File: src/rtl/alu_mc_if.sv
// alu_mc_if: start/done request bus between the control unit and the
// multi-cycle ALU. The master issues operations; the slave (ALU) returns
// the registered result and flags.
interface alu_mc_if #(
    parameter int WIDTH = 32
);
    logic             start_i;
    logic [3:0]       ctrl_i;
    logic [WIDTH-1:0] src1_i;
    logic [WIDTH-1:0] src2_i;
    logic             ready_o;
    logic             done_o;
    logic [WIDTH-1:0] result_o;
    logic             zero_o;
    logic             cout_o;
    logic             overflow_o;

    modport master (
        output start_i, ctrl_i, src1_i, src2_i,
        input  ready_o, done_o, result_o, zero_o, cout_o, overflow_o
    );

    modport slave (
        input  start_i, ctrl_i, src1_i, src2_i,
        output ready_o, done_o, result_o, zero_o, cout_o, overflow_o
    );
endinterface

File: src/rtl/alu_mc.sv
// alu_mc: WIDTH-bit multi-cycle ALU with registered result and flags.
// AND/OR/ADD/SUB/SLT/NOR complete one edge after acceptance. The optional
// shift-add multiplier (ctrl 1000) is built only when ALU_MC_MUL_EN is
// defined; otherwise 1000 behaves as an illegal code.
module alu_mc #(
    parameter int WIDTH = 32
) (
    input logic     clk_i,
    input logic     rst_i,
    alu_mc_if.slave bus
);
    localparam logic [3:0] OP_AND = 4'b0000;
    localparam logic [3:0] OP_OR  = 4'b0001;
    localparam logic [3:0] OP_ADD = 4'b0010;
    localparam logic [3:0] OP_SUB = 4'b0110;
    localparam logic [3:0] OP_SLT = 4'b0111;
    localparam logic [3:0] OP_NOR = 4'b1100;
`ifdef ALU_MC_MUL_EN
    localparam logic [3:0] OP_MUL = 4'b1000;
    localparam int         CW     = (WIDTH > 1) ? $clog2(WIDTH) : 1;

    typedef enum logic [1:0] {IDLE, EXEC, MUL} state_t;
`else
    typedef enum logic [0:0] {IDLE, EXEC} state_t;
`endif

    state_t           state_q, state_d;
    logic             load, write_exec, write_mul;
    logic [3:0]       ctrl_q;
    logic [WIDTH-1:0] a_q, b_q;
    logic [WIDTH-1:0] result_q;
    logic             cout_q, ovf_q, done_q;

    // Adder: ripple generalisation, with the carry into the MSB kept separate
    // so signed overflow is carry-in XOR carry-out of the top bit.
    logic             sub_mode, cin;
    logic [WIDTH-1:0] b_eff, low, sum;
    logic [1:0]       msb;
    logic             c_msb, add_cout, add_ovf;

    assign sub_mode = (ctrl_q == OP_SUB) || (ctrl_q == OP_SLT);
    assign cin      = sub_mode;
    assign b_eff    = sub_mode ? ~b_q : b_q;
    assign low      = {1'b0, a_q[WIDTH-2:0]} + {1'b0, b_eff[WIDTH-2:0]}
                    + {{(WIDTH-1){1'b0}}, cin};
    assign c_msb    = low[WIDTH-1];
    assign msb      = {1'b0, a_q[WIDTH-1]} + {1'b0, b_eff[WIDTH-1]} + {1'b0, c_msb};
    assign sum      = {msb[0], low[WIDTH-2:0]};
    assign add_cout = msb[1];
    assign add_ovf  = c_msb ^ add_cout;

    logic [WIDTH-1:0] exec_res;
    logic             exec_cout, exec_ovf;

    // Single-cycle result and flag selection for the EXEC state.
    always_comb begin
        // NOTE: every output gets a default first so no path leaves one unassigned and no latch is inferred.
        exec_res  = '0;
        exec_cout = 1'b0;
        exec_ovf  = 1'b0;
        case (ctrl_q)
            OP_AND: exec_res = a_q & b_q;
            OP_OR:  exec_res = a_q | b_q;
            OP_NOR: exec_res = ~(a_q | b_q);
            OP_ADD, OP_SUB: begin
                exec_res  = sum;
                exec_cout = add_cout;
                exec_ovf  = add_ovf;
            end
            OP_SLT: exec_res = {{(WIDTH-1){1'b0}}, sum[WIDTH-1] ^ add_ovf};
            default: ;
        endcase
    end

`ifdef ALU_MC_MUL_EN
    // Shift-add multiplier: the upper half holds the partial sum, the lower
    // half the remaining multiplier bits, consumed LSB first.
    logic [2*WIDTH-1:0] acc_q, acc_d;
    logic [WIDTH:0]     partial;
    logic [CW-1:0]      cnt_q;

    assign partial = {1'b0, acc_q[2*WIDTH-1:WIDTH]} + (acc_q[0] ? {1'b0, a_q} : '0);
    assign acc_d   = {partial, acc_q[WIDTH-1:1]};

    // Accumulator and down-counter for the MUL iterations.
    always_ff @(posedge clk_i or posedge rst_i) begin
        if (rst_i) begin
            acc_q <= '0;
            cnt_q <= '0;
        end else if (load) begin
            acc_q <= {{WIDTH{1'b0}}, bus.src2_i};
            cnt_q <= CW'(WIDTH - 1);
        end else if (state_q == MUL) begin
            acc_q <= acc_d;
            if (cnt_q != '0) cnt_q <= cnt_q - CW'(1);
        end
    end
`endif

    // State register.
    always_ff @(posedge clk_i or posedge rst_i) begin
        // NOTE: sequential state uses non-blocking assignments so every register samples pre-edge values.
        if (rst_i) state_q <= IDLE;
        else       state_q <= state_d;
    end

    // Next-state logic and datapath strobes.
    always_comb begin
        state_d    = state_q;
        load       = 1'b0;
        write_exec = 1'b0;
        write_mul  = 1'b0;
        case (state_q)
            IDLE: begin
                if (bus.start_i) begin
                    load    = 1'b1;
                    state_d = EXEC;
`ifdef ALU_MC_MUL_EN
                    if (bus.ctrl_i == OP_MUL) state_d = MUL;
`endif
                end
            end
            EXEC: begin
                write_exec = 1'b1;
                state_d    = IDLE;
            end
`ifdef ALU_MC_MUL_EN
            MUL: begin
                if (cnt_q == '0) begin
                    write_mul = 1'b1;
                    state_d   = IDLE;
                end
            end
`endif
            default: state_d = IDLE;
        endcase
    end

    // Operand and opcode copies, taken when a request is accepted.
    always_ff @(posedge clk_i or posedge rst_i) begin
        if (rst_i) begin
            ctrl_q <= '0;
            a_q    <= '0;
            b_q    <= '0;
        end else if (load) begin
            ctrl_q <= bus.ctrl_i;
            a_q    <= bus.src1_i;
            b_q    <= bus.src2_i;
        end
    end

    // Registered result, flags and one-cycle done pulse.
    always_ff @(posedge clk_i or posedge rst_i) begin
        if (rst_i) begin
            result_q <= '0;
            cout_q   <= 1'b0;
            ovf_q    <= 1'b0;
            done_q   <= 1'b0;
        end else begin
            done_q <= 1'b0;
            if (write_exec) begin
                result_q <= exec_res;
                cout_q   <= exec_cout;
                ovf_q    <= exec_ovf;
                done_q   <= 1'b1;
            end
`ifdef ALU_MC_MUL_EN
            if (write_mul) begin
                result_q <= acc_d[WIDTH-1:0];
                cout_q   <= |acc_d[2*WIDTH-1:WIDTH];
                ovf_q    <= 1'b0;
                done_q   <= 1'b1;
            end
`endif
        end
    end

    assign bus.ready_o    = (state_q == IDLE);
    assign bus.done_o     = done_q;
    assign bus.result_o   = result_q;
    assign bus.zero_o     = (result_q == '0);
    assign bus.cout_o     = cout_q;
    assign bus.overflow_o = ovf_q;

`ifndef ALU_MC_MUL_EN
    // Without the multiplier the MUL-done strobe has no consumer.
    logic unused_write_mul;
    assign unused_write_mul = write_mul;
`endif
endmodule

File: src/flat_wrapper.sv
// flat-port wrapper written by rule: the top's interface ports become plain ports
module alu_mc_flat 
#(
    parameter int WIDTH = 32
)
  (clk_i, rst_i, bus_start_i, bus_ctrl_i, bus_src1_i, bus_src2_i, bus_ready_o, bus_done_o, bus_result_o, bus_zero_o, bus_cout_o, bus_overflow_o);
  alu_mc_if #(.WIDTH(WIDTH)) bus_i ();
  input logic clk_i;
  input logic rst_i;
  input wire logic [$bits(bus_i.start_i)-1:0] bus_start_i;
  input wire logic [$bits(bus_i.ctrl_i)-1:0] bus_ctrl_i;
  input wire logic [$bits(bus_i.src1_i)-1:0] bus_src1_i;
  input wire logic [$bits(bus_i.src2_i)-1:0] bus_src2_i;
  output wire logic [$bits(bus_i.ready_o)-1:0] bus_ready_o;
  output wire logic [$bits(bus_i.done_o)-1:0] bus_done_o;
  output wire logic [$bits(bus_i.result_o)-1:0] bus_result_o;
  output wire logic [$bits(bus_i.zero_o)-1:0] bus_zero_o;
  output wire logic [$bits(bus_i.cout_o)-1:0] bus_cout_o;
  output wire logic [$bits(bus_i.overflow_o)-1:0] bus_overflow_o;
  assign bus_i.start_i = bus_start_i;
  assign bus_i.ctrl_i = bus_ctrl_i;
  assign bus_i.src1_i = bus_src1_i;
  assign bus_i.src2_i = bus_src2_i;
  assign bus_ready_o = bus_i.ready_o;
  assign bus_done_o = bus_i.done_o;
  assign bus_result_o = bus_i.result_o;
  assign bus_zero_o = bus_i.zero_o;
  assign bus_cout_o = bus_i.cout_o;
  assign bus_overflow_o = bus_i.overflow_o;
  alu_mc #(.WIDTH(WIDTH)) u_core (.clk_i(clk_i), .rst_i(rst_i), .bus(bus_i));
endmodule
File: config.mk
export PLATFORM = asap7
export DESIGN_NAME = alu_mc_flat
export DESIGN_NICKNAME = d
export VERILOG_FILES = /design/src/rtl/alu_mc_if.sv /design/src/rtl/alu_mc.sv /design/src/flat_wrapper.sv
export SDC_FILE = /design/constraint.sdc
export NUM_CORES = 1
export LEC_CHECK = 0
export BUFFER_PORTS_ARGS = -buffer_cell BUFx2_ASAP7_75t_R
export CORE_MARGIN = 1.2
export CORE_UTILIZATION = 45
export CORNER = TC
export DETAILED_ROUTE_END_ITERATION = 8
export GPL_ROUTABILITY_DRIVEN = 1
export GPL_TIMING_DRIVEN = 1
export PLACE_DENSITY = 0.65
export SYNTH_ARGS = -nofsm -noshare
export SYNTH_HDL_FRONTEND = slang
export SYNTH_SLANG_ARGS = --single-unit
File: constraint.sdc
# times in ps, capacitances in fF
create_clock -name clk_i -period 690 [get_ports clk_i]
set_input_delay 34.5 -clock clk_i [delete_from_list [all_inputs] [get_ports clk_i]]
set_output_delay 34.5 -clock clk_i [all_outputs]
set_load 10 [all_outputs]
* Word-level counts from Yosys, hierarchy flattened *
Index checks and enable logic that the tools add are counted.

word-level totals
  bits of input ports = 71
  output and inout bits = 37
  flip-flop bits (word level) = 104
  word-level logic and storage cells = 37

cells by class
  equality and inequality tests = 5
  multiplexer cells = 9
  $add $sub $neg = 4
  bitwise gates (word level) = 7
  reduce and logical (&&, ||, !) cells = 4

operators with widths
  operator              count
  $pmux W32 S5          1
  $not A32 Y32          2
  $add A31 B31 Y32      1
  $add A32 B1 Y32       1
  $and A32 B32 Y32      1
  $logic_not A32 Y1     1
  $mux W32              1
  $or A32 B32 Y32       1
  $eq A4 B3 Y1 const B  2
  $mux W1               6
  $eq A4 B1 Y1 const B  1
  $eq A4 B2 Y1 const B  1
  $eq A4 B4 Y1 const B  1
  $logic_not A4 Y1      1
  $add A1 B1 Y2         1
  $add A2 B1 Y2         1
  $pmux W1 S2           1
  $reduce_or A2 Y1      1
  $xor A1 B1 Y1         2
  $logic_or A1 B1 Y1    1
  $not A1 Y1            1

* Depth between registers and ports, before layout *
Gate-level depths: netlist of run 1.

  word-level depth = 9
  gate-level depth with buffers = 17
  depth with buffers taken out = 14

* Worst setup path after synthesis of run 1 *
No wires, ideal clock.

  path kind = reg2reg
  start = reg u_core.ctrl_q[1]
  end = reg u_core.result_q[30], in the netlist u_core.bus.result_o[30]
  path buffers = 3
  required time = 671.1 ps
  slack = 88.5 ps
  data arrival time = 582.5 ps
  period minus slack after synthesis = 601.5 ps
  cell stages (with the launch flop) = 18
  setup time = 18.9 ps
  cells stage by stage = DFFASRHQNx1 BUFx3 INVx3 AND3x4 BUFx2 BUFx2 XNOR2x2 FAx1 INVx1 AO21x1 OA31x2 OA211x2 OR4x1 AO21x1 OAI21x1 AO21x2 AND5x1 AO211x2

between the ends
  word-level cells in the longest chain between the ends = 6
  elaborated cells between the ends (all ways) = 12
  classes of those cells = add/sub: 2; eq/ne: 5; mux: 2; reduce/logical: 3

RTL lines
  what                      line                        RTL
  start: declaration        alu_mc.sv:29                logic [3:0] ctrl_q;
  start signal: assignment  alu_mc.sv:146               ctrl_q <= bus.ctrl_i;
  $eq A4 B3 Y1              alu_mc.sv:41, alu_mc.sv:61
  $logic_or A1 B1 Y1        alu_mc.sv:41                assign sub_mode = (ctrl_q == OP_SUB) || (ctrl_q == OP_SLT);
  $mux W32                  alu_mc.sv:43                assign b_eff = sub_mode ? ~b_q : b_q;
  $add A31 B31 Y32          alu_mc.sv:44                assign low = {1'b0, a_q[WIDTH-2:0]} + {1'b0, b_eff[WIDTH-2:0]}
  $add A32 B1 Y32           alu_mc.sv:45                + {{(WIDTH-1){1'b0}}, cin};
  $pmux W32 S5 *            alu_mc.sv:61                case (ctrl_q)
  end signal: assignment    alu_mc.sv:162               result_q <= exec_res;
  end: declaration          alu_mc.sv:31                logic [WIDTH-1:0] result_q;

Mark *: on every way between the ends. The rest lies on a longest branch, timed or not.
A chain may end at the register's enable or synchronous reset.

* Worst setup path in the final report of run 1 *
  start = reg u_core.ctrl_q[2]
  end = reg u_core.result_q[31], in the netlist u_core.bus.result_o[31]

between the ends
  word-level cells in the longest chain between the ends = 7
  elaborated cells between the ends (all ways) = 14
  classes of those cells = add/sub: 4; eq/ne: 5; mux: 2; reduce/logical: 3

RTL lines
  what                line                        RTL
  $eq A4 B3 Y1        alu_mc.sv:41, alu_mc.sv:61
  $logic_or A1 B1 Y1  alu_mc.sv:41
  $mux W32            alu_mc.sv:43
  $add A31 B31 Y32    alu_mc.sv:44
  $add A32 B1 Y32     alu_mc.sv:45
  $add A2 B1 Y2       alu_mc.sv:47                assign msb = {1'b0, a_q[WIDTH-1]} + {1'b0, b_eff[WIDTH-1]} + {1'b0, c_msb};
  $pmux W32 S5 *      alu_mc.sv:61

Marked as above.

==> results of run 1 <==
[cell usage after synthesis, types with 17 or more instances]
cell / count
BUFx2: 96
AO221x1: 31
NAND2x1: 77
INVx1: 98
XNOR2x2: 73
OR4x1: 19
NOR2x1: 44
OR3x1: 17
OA21x2: 89
AO21x1: 68
XOR2x2: 33
OR2x2: 69
AND2x2: 31
OA222x2: 31
DFFASRHQNx1: 104
OA211x2: 28
AND4x1: 19
AOI21x1: 20
AND5x1: 24
[state kept, by name (all words and copies together) (netlist names)]
signal and count:
u_core.bus.done_o 1, u_core.a_q 32, u_core.b_q 32, u_core.bus.result_o 32
u_core.ctrl_q 4, u_core.bus.cout_o 1, u_core.bus.overflow_o 1, u_core.state_q 1
[layer usage]
metal	track usage [%]	share of wire (%)	wire, µm
M7	0	0	0
M6	0	0	0
M5	1.70	1.5	53
M4	2.26	10	370
M3	18.2	45	1580
M2	27.2	43	1530
[metrics by stage]
step           util, %  std cells  hold slack [ps]
2_1_floorplan        -       1209             45.2
3_3_place_gp      48.8       1358             60.1
3_5_place_dp      48.8       1358             60.5
4_1_cts           51.5       1466             4.20
5_1_grt           51.5       1467             3.07
6_report          51.5       1467             9.84
[layout by cell type (no fill, tap or decap), types with 33 or more instances in the layout]
cell / instances
INVx1: 96
XNOR2x2: 73
OR2x2: 69
XOR2x2: 33
NAND2x1: 77
OA21x2: 89
TIEHIx1: 104
DFFASRHQNx1: 104
NOR2x1: 44
BUFx2: 200
AO21x1: 68
[worst max path at each step]
stage | to | start | slack (ps) | cells past startpoint
detailed placement | u_core.bus.result_o[30] | u_core.ctrl_q[2] | 92 | 14
CTS | u_core.bus.result_o[30] | u_core.ctrl_q[2] | 85 | 14
global route | u_core.bus.result_o[30] | u_core.ctrl_q[2] | 57 | 14
floorplan | u_core.bus.result_o[30] | u_core.ctrl_q[1] | 89 | 17
global placement | u_core.bus.result_o[30] | u_core.ctrl_q[2] | 98 | 14
finish | u_core.bus.result_o[31] | u_core.ctrl_q[2] | 78 | 15
[area by class of cell]
cell class,instances,share of cell area (%)
Inverter,101,2.77
Tap cell,132,2.34
Sequential cell,104,24.0
Timing Repair Buffer,215,9.73
Tie cell,104,2.76
Clock buffer,12,0.913
Multi-Input combinational cell,795,57.3
Clock inverter,4,0.248
[cells by family (layout without fill, tap and decap cells)]
group	Yosys count	in the layout	synth area share [%]
other	1	104	0.0299
buffers and inverters	206	332	8.52
AND/OR/NAND/NOR	332	332	21.4
AO/OA/AOI/OAI	348	348	30.4
adder cells (fa/ha/maj)	7	7	0.728
XOR/XNOR	108	108	11.9
flip-flops	104	104	27.0
[what timing repair did]
item,in CTS,in global routing
hold buffers,92,1
hold endpoints to repair,82,3
resized for setup,0,0
[worst max-delay path, stage by stage, from the launching register on]
cell and delay [ps]:
DFFASRHQNx1 100, INVx2 22, BUFx3 47, AND4x1 58, OAI21x1 18, AND4x1 25, OA211x2 39, OA211x2 36
OA211x2 33, OR3x1 37, AO21x1 27, INVx1 17, FAx1 37, AO32x1 37, OR4x1 38, OA21x2 19
[report_power, final]
| part | internal (mW) | leakage [nW] | switching [mW] | total [mW] |
|---|---|---|---|---|
| Sequential | 0.185 | 18.7 | 0.0538 | 0.239 |
| Clock | 0.0443 | 2.44 | 0.0658 | 0.110 |
| Combinational | 0.254 | 93.3 | 0.268 | 0.522 |
==> impl_results.md, run 1 <==
* Peak Freq at 1630 MHz
* Rel. slew slack at between 20% and 30%
* Mapped Avg Cell Area at 0.132 µm²
* Setup slack after placement at around 92 ps
* Synth top area share at 27.0%
* First-pass DRT Iterations at 4
* Critical path class: reg -> reg
* Max Slew Vio Count at 0
* Synth Warn # at 1
* Layout cell share with drive strength beyond 1 at 47.4%
* Drt wl/cell at ~2.4 µm
* Area leader, netlist: DFFASRHQNx1
* Final period utilization at between 80% and 90%
* Crit path time final at roughly 610 ps
* Max-Cap Viols at 0
* Area of the multi-input gates at between 90 and 100 µm²
* R2R Setup Slk at approximately 80 ps
* Worst-path clk slew at approximately 35 ps
* Die Area at 417 µm²
* Total Power at roughly 0.87 mW
* Filler cells at between 1500 and 2000
* VDD IR-drop max at approximately 1.2 mV
* Detail Placement HPWL at 2620 µm
* Total grt overflow at 0
* CTS tree: built
* Synth async-reset ratio at 100%
* Area delta synth->final at 12.6%
* Post-DR vias/cell at about 7.8
* All-layer global routing usage at 10.1%
* Req. time, crit path at between 700 and 800 ps
* Post-route cell area at 165 µm²
* DRC at 0
* Hold Fails Final Rpt at 0
* Min-delay src: bus_src2_i[16]
* Top post-synthesis cells by area: DFFASRHQNx1 27%, XNOR2x2 8.0%, OA21x2 6.2%
* Die Span X at 20.4 µm
* Critical Path AT at between 600 and 700 ps
* Largest fanout on the critical path at 32
* Reg2Reg Launch Point: u_core.ctrl_q[2]
* Global-route wire length before repair at between 5000 and 6000 µm
* Sinks on Clock Net at about 100
* Ys flop type: DFFASRHQNx1
* Clk_skew at about 6.0 ps
* Hold WC Path Type: in -> reg
* Root buffer cell: BUFx4
* Setup crit start kind: flop
* Storage cell area at 39.4 µm²
* PD cells at approximately 5300 nW/µm²
* Final worst setup slack at ~78 ps
* Setup violators final at 0
* Num CTS Buffers at 9
* Worst skew pair latency at 72 ps
* Post-Synthesis Cells at approximately 1100
* Detail Route Antenna Nets at 0
* Mapped cell area at 146 µm²
* Pleak at ~110 nW
* Vias at ~11000
* H-tree Lvls at 3
* Routed WL at between 3000 and 4000 µm
* Vias in the first global route at 9833
* Worst Hold Depth at 4
* PortBufs at between 100 and 150
* Worst Tran Pin Value at about 230 ps
* Core area at ~320 µm²
* Largest net degree at the start of global routing at 92
* Run status: finished, final reports clean
* Post-CTS setup buffer count at 0
* Io pins at approximately 110
* Number of nets in the layout at roughly 1400
* WHS Endpoint: u_core.b_q[16]
* Starting Density at about 46%
* FF+latch count, synth at 104
* RSZ-0062 raised after global routing: no
* Initial DRC count at slightly below 400
* Standard-cell rows at 66
* Seq/Total Area, Yosys at between 20 and 30%
* Final setup TNS at 0 ps
* Crit Reg-Reg Endpoint: u_core.bus.result_o[31]
* RePlAce Congestion at 0.602
* Number of diodes at 0
* Yosys cell types at 50
* Die Y at between 20 and 25 µm
* CTS max path bufs at 2
* Post-DP Area at 156 µm²
* CP endpoint kind: flop
* R2R depth at 15
Power figures use the tool's default switching activity.
==> run 2, diff against run 1 <==
- CELL_PAD_IN_SITES_DETAIL_PLACEMENT: unset -> 0
- CELL_PAD_IN_SITES_GLOBAL_PLACEMENT: unset -> 2
- CORE_UTILIZATION: 45 -> 41
- PLACE_DENSITY: 0.65 -> unset
- PLACE_DENSITY_LB_ADDON: unset -> 0.1
==> run 2 against run 1 <==
Non-clock buffer count unchanged. Flip-flop and latch count unchanged. Largest power group unchanged. Clock skew rose by 0.85 ps. Critical endpoint is now u_core.bus.result_o[30].
==> impl_results.md, run 2 (synthesis results as in run 1) <==
* Most common cell after layout, fill and taps aside: BUFx2
* Sinks on Clock Net at approximately 100
* Vias in the first global route at 9779
* Worst skew pair latency at 72 ps
* Final core utilization at a little under half
* Setup violators final at 0
* DRC at 0
* RSZ-0062 raised after global routing: no
* Clk_skew at about 6.8 ps
* Detail Placement HPWL at 2930 µm
* Post-CTS sizing at 0
* Num CTS Buffers at 9
* Hold WC Path Type: in -> reg
* Peak Freq at 1630 MHz
* Crit path time final at ~610 ps
* Post-DR vias/cell at around 7.8
* Req. time, crit path at about 740 ps
* CP endpoint kind: flop
* Post-Layout Cell Count at around 1500
* Standard-cell rows at 69
* Largest net degree at the start of global routing at 75
* Final setup TNS at 0 ps
* Die Y at between 20 and 25 µm
* Rel. slew slack at 20.4%
* Detail Route Antenna Nets at 0
* Worst Tran Pin Value at 255 ps
* Critical Path AT at roughly 670 ps
* Critical path class: reg -> reg
* VDD IR-drop max at roughly 1.2 mV
* Number of nets in the layout at 1403
* Global-route wire length before repair at ~5800 µm
* Area delta synth->final at 12.6%
* Die Span X at 21.3 µm
* Setup crit start kind: flop
* CTS max path bufs at 2
* Hold Fails Final Rpt at 0
* Max Slew Vio Count at 0
* Initial DRC count at roughly 270
* Starting Density at 41.7%
* Vias at roughly 12000
* Pleak at about 110 nW
* Die Area at approximately 450 µm²
* Drt wl/cell at ~2.6 µm
* Final period utilization at about nine tenths
* Routed WL at 3870 µm
* Total grt overflow at 0
* PD cells at about 5300 nW/µm²
* All-layer global routing usage at about 10%
* Commonest cells after routing, fill and taps aside: 202 x BUFx2, 104 x DFFASRHQNx1, 104 x TIEHIx1
* Max-Cap Viols at 0
* Setup slack after placement at between 80 and 90 ps
* CTS tree: built
* Worst-path clk slew at 34 ps
* Largest fanout on the critical path at 32
* H-tree Lvls at 3
* First-pass DRT Iterations at 4
* Io pins at roughly 110
* Filler cells at roughly 2000
* Run status: finished, final reports clean
* Number of diodes at 0
* Core area at about 350 µm²
* Root buffer cell: BUFx4
* PortBufs at between 100 and 150
* Final worst setup slack at approximately 76 ps
* Placed Cells at around 1400
* RePlAce Congestion at around 0.57
* Layout cell share with drive strength beyond 1 at ~47%
-- run 2: final timing paths --
kind                                           endpoint  depth (start not counted)  slack [ps]                   start
worst min-delay path                     u_core.b_q[12]                          4          11          bus_src2_i[12]
max in group asynchronous                u_core.a_q[23]                          5         529                   rst_i
worst min register to register   u_core.bus.result_o[9]                          1          59  u_core.bus.result_o[9]
min in group asynchronous                 u_core.a_q[7]                          4          11                   rst_i
worst max register to register  u_core.bus.result_o[30]                         14          76        u_core.ctrl_q[1]
worst max-delay path            u_core.bus.result_o[30]                         14          76        u_core.ctrl_q[1]
-- run 2: routing by layer --
layer	part of all wire [%]	global-route usage, %	wire [µm]	vias up
M1	-	-	-	4279
M2	49	28.4	1900	6662
M3	43	17.4	1660	532
M4	6.4	1.97	249	59
M5	1.6	1.86	63	0
M6	0	0	0	0
M7	0	0	0	-
-- run 2: what timing repair did --
action / in CTS / in global routing
hold buffers: 92 / 1
setup buffers: 0 / 0
endpoints found under the setup margin: 0 / 0
endpoints found under the hold margin: 87 / 3
-- run 2: cell type report --
type	instances	area (µm²)	share of cell area [%]
timing repair buffer	215	16.0	9.73
clock buffer	13	1.44	0.877
tap	138	4.02	2.45
multi-input combinational	795	94.2	57.3
sequential	104	39.4	24.0
tie	104	4.55	2.76
clock inverter	3	0.292	0.177
inverter	101	4.56	2.77
-- run 2: report_power, final --
part	internal [mW]	leakage (nW)	switching (mW)
sequential	0.185	18.7	0.0542
combinational	0.254	93.3	0.272
clock	0.0399	2.11	0.0625
-- run 2: per-stage QoR --
stage	total power, mW	instance area [µm²]	hold WS [ps]
after global placement	0.760	156	60.0
after global routing	0.901	165	4.39
after detailed placement	0.761	156	60.2
after CTS	0.869	164	2.36
after floorplan	0.694	151	45.2
final	0.868	165	10.5
-- run 2: worst max-delay path, cell delays in order (launching register included) --
cell and delay [ps]:
DFFASRHQNx1 74, INVx3 35, AND3x4 67, XNOR2x2 50, FAx1 42, INVx1 22, AO21x1 27, OA31x2 32
OA211x2 33, OR4x1 50, AO21x1 33, OAI21x1 27, AO21x2 29, AND5x1 42, AO211x2 24
==> run 3, diff against run 2 <==
- CORE_MARGIN: 1.2 -> unset
==> run 3 against run 2 <==
Wire length fell by 2.0%. First-iteration DRC count fell by 13%. Count of clock-buffer cells in the layout rose by 1.
==> impl_results.md, run 3 (synthesis results as in run 1) <==
* Max Slew Vio Count at 0
* Die Y at roughly 21 µm
* CTS tree: built
* RePlAce Congestion at around 0.59
* Die Area at 436 µm²
* Largest net degree at the start of global routing at roughly 110
* Hold buffer count at cts at 91
* Initial DRC count at approximately 240
* R2R Setup Slk at around 80 ps
* Pleak at 114 nW
* Peak Freq at about 1600 MHz
* Critical Path AT at between 600 and 700 ps
* Layout cell share with drive strength beyond 1 at a little under half
* Commonest cells after routing, fill and taps aside: 201 x BUFx2, 104 x DFFASRHQNx1, 104 x TIEHIx1
* Critical path class: reg -> reg
* WHS at ~11 ps
* Vias at between 10000 and 15000
* Post-CTS setup buffer count at 0
* Req. time, crit path at roughly 740 ps
* Storage cell area at roughly 40 µm²
* Detail Placement HPWL at between 2000 and 3000 µm
* Clk_skew at 6.28 ps
* R2R depth at 14
* Number of nets in the layout at ~1400
* Critical path cell sequence: INVx3 -> AND3x4 -> XNOR2x2 -> FAx1 -> INVx1 -> AO21x1 -> OA31x2 -> OA211x2 -> OR4x1 -> AO21x1 -> OAI21x1 -> AO21x2 -> AND5x1 -> AO211x2
* Standard-cell rows at a little under 70
* Die Span X at between 20 and 25 µm
* PortBufs at 107
* Most used cell, CP: AO21x1
* Worst Tran Pin Value at 240 ps
* Final period utilization at about nine tenths
* Worst path max stage delay at around 77 ps
* DRC at 0
* Total grt overflow at 0
* Num CTS Buffers at 9
* CTS max path bufs at 2
* Root buffer cell: BUFx4
* Drt wl/cell at between 2 and 3 µm
* Largest fanout on the critical path at 24
* PD cells at around 5300 nW/µm²
* First-pass DRT Iterations at 4
* Worst-path clk slew at between 30 and 40 ps
* Vias in the first global route at between 9000 and 10000
* Starting Density at about two fifths
* Crit path time final at approximately 600 ps
* Reg2Reg Launch Point: u_core.ctrl_q[1]
* Max-Cap Viols at 0
* Filler cells at approximately 2000
* Hold WC Path Type: in -> async
* VDD IR-drop max at ~1.3 mV
* Post-CTS sizing at 0
* M2 wire length at between 1500 and 2000 µm
* Final core utilization at between 40% and 50%
* RSZ-0062 raised after global routing: no
* Routed WL at 3790 µm
* Post-DR vias/cell at 7.65
* Crit Reg-Reg Endpoint: u_core.bus.result_o[30]
* Hold Fails Final Rpt at 0
* Rel. slew slack at approximately 25%
* Setup violators final at 0
* Number of diodes at 0
* All-layer global routing usage at 10.6%
* Core area at 351 µm²
* Io pins at about 110
* Setup crit start kind: flop
* Worst skew pair latency at between 70 and 80 ps
* DR WL M4 at around 300 µm
* Global-route wire length before repair at approximately 5700 µm
* Run status: finished, final reports clean
* M3 routed WL at 1630 µm
* Sinks on Clock Net at ~100
* Final setup TNS at 0 ps
* Most common cell after layout, fill and taps aside: BUFx2
* Area of the multi-input gates at 94.2 µm²
* Area delta synth->final at 12.6%
* Detail Route Antenna Nets at 0
* Slowest CP cell: DFFASRHQNx1
* H-tree Lvls at 3
* CP endpoint kind: flop
[run 3: cell types whose count changed in the layout (fill, tap and decap cells not counted)]
cell	before	now
BUFx10	1	3
INVx3	3	2
INVx6	1	0
BUFx6f	2	1
BUFx3	13	14
BUFx2	202	201
[run 3: routing by layer]
layer,up-vias,part of all wire [%],global-route usage (%)
M7,-,0,0
M6,0,0,0
M5,0,1.5,1.90
M4,59,7.8,2.70
M3,523,43,18.4
M2,6404,48,28.8
M1,4278,-,-
[run 3: how the worst max path moves through the flow]
stage | from | to | slack (ps) | cells after the start
2_1_floorplan | u_core.ctrl_q[1] | u_core.bus.result_o[30] | 89 | 17
3_3_place_gp | u_core.ctrl_q[1] | u_core.bus.result_o[30] | 94 | 14
3_5_place_dp | u_core.ctrl_q[1] | u_core.bus.result_o[30] | 90 | 14
4_1_cts | u_core.ctrl_q[3] | u_core.bus.result_o[30] | 82 | 13
5_1_grt | u_core.ctrl_q[3] | u_core.bus.result_o[30] | 65 | 13
6_report | u_core.ctrl_q[1] | u_core.bus.result_o[30] | 80 | 14
[run 3: report_power, final]
part	total (mW)	leakage [nW]	internal, mW	switching [mW]
sequential	0.239	18.7	0.185	0.0545
clock	0.103	2.19	0.0443	0.0583
combinational	0.525	93.4	0.254	0.271
[run 3: critical path, delay by kind of cell (launching register included)]
kind / cells / cell delay, ps
compound gates: 7 / 204
simple gates: 3 / 155
flops: 1 / 76
buf+inv: 2 / 59
xor+xnor: 1 / 48
fa+ha+maj: 1 / 43
[run 3: layout make-up]
cell class                      instances  area share [%]
Clock inverter                          1          0.0620
Timing Repair Buffer                  215            9.77
Tap cell                              138            2.44
Inverter                              101            2.77
Multi-Input combinational cell        795            57.2
Clock buffer                           14            1.00
Sequential cell                       104            24.0
Tie cell                              104            2.76
[run 3: per-stage QoR]
step           cell area [µm²]  instances  setup WS, ps  total power, mW
3_5_place_dp               156       1365          90.1            0.761
4_1_cts                    165       1471          82.0            0.870
6_report                   165       1472          80.1            0.867
3_3_place_gp               156       1365          94.2            0.759
2_1_floorplan              151       1209          88.5            0.694
5_1_grt                    165       1472          64.8            0.902
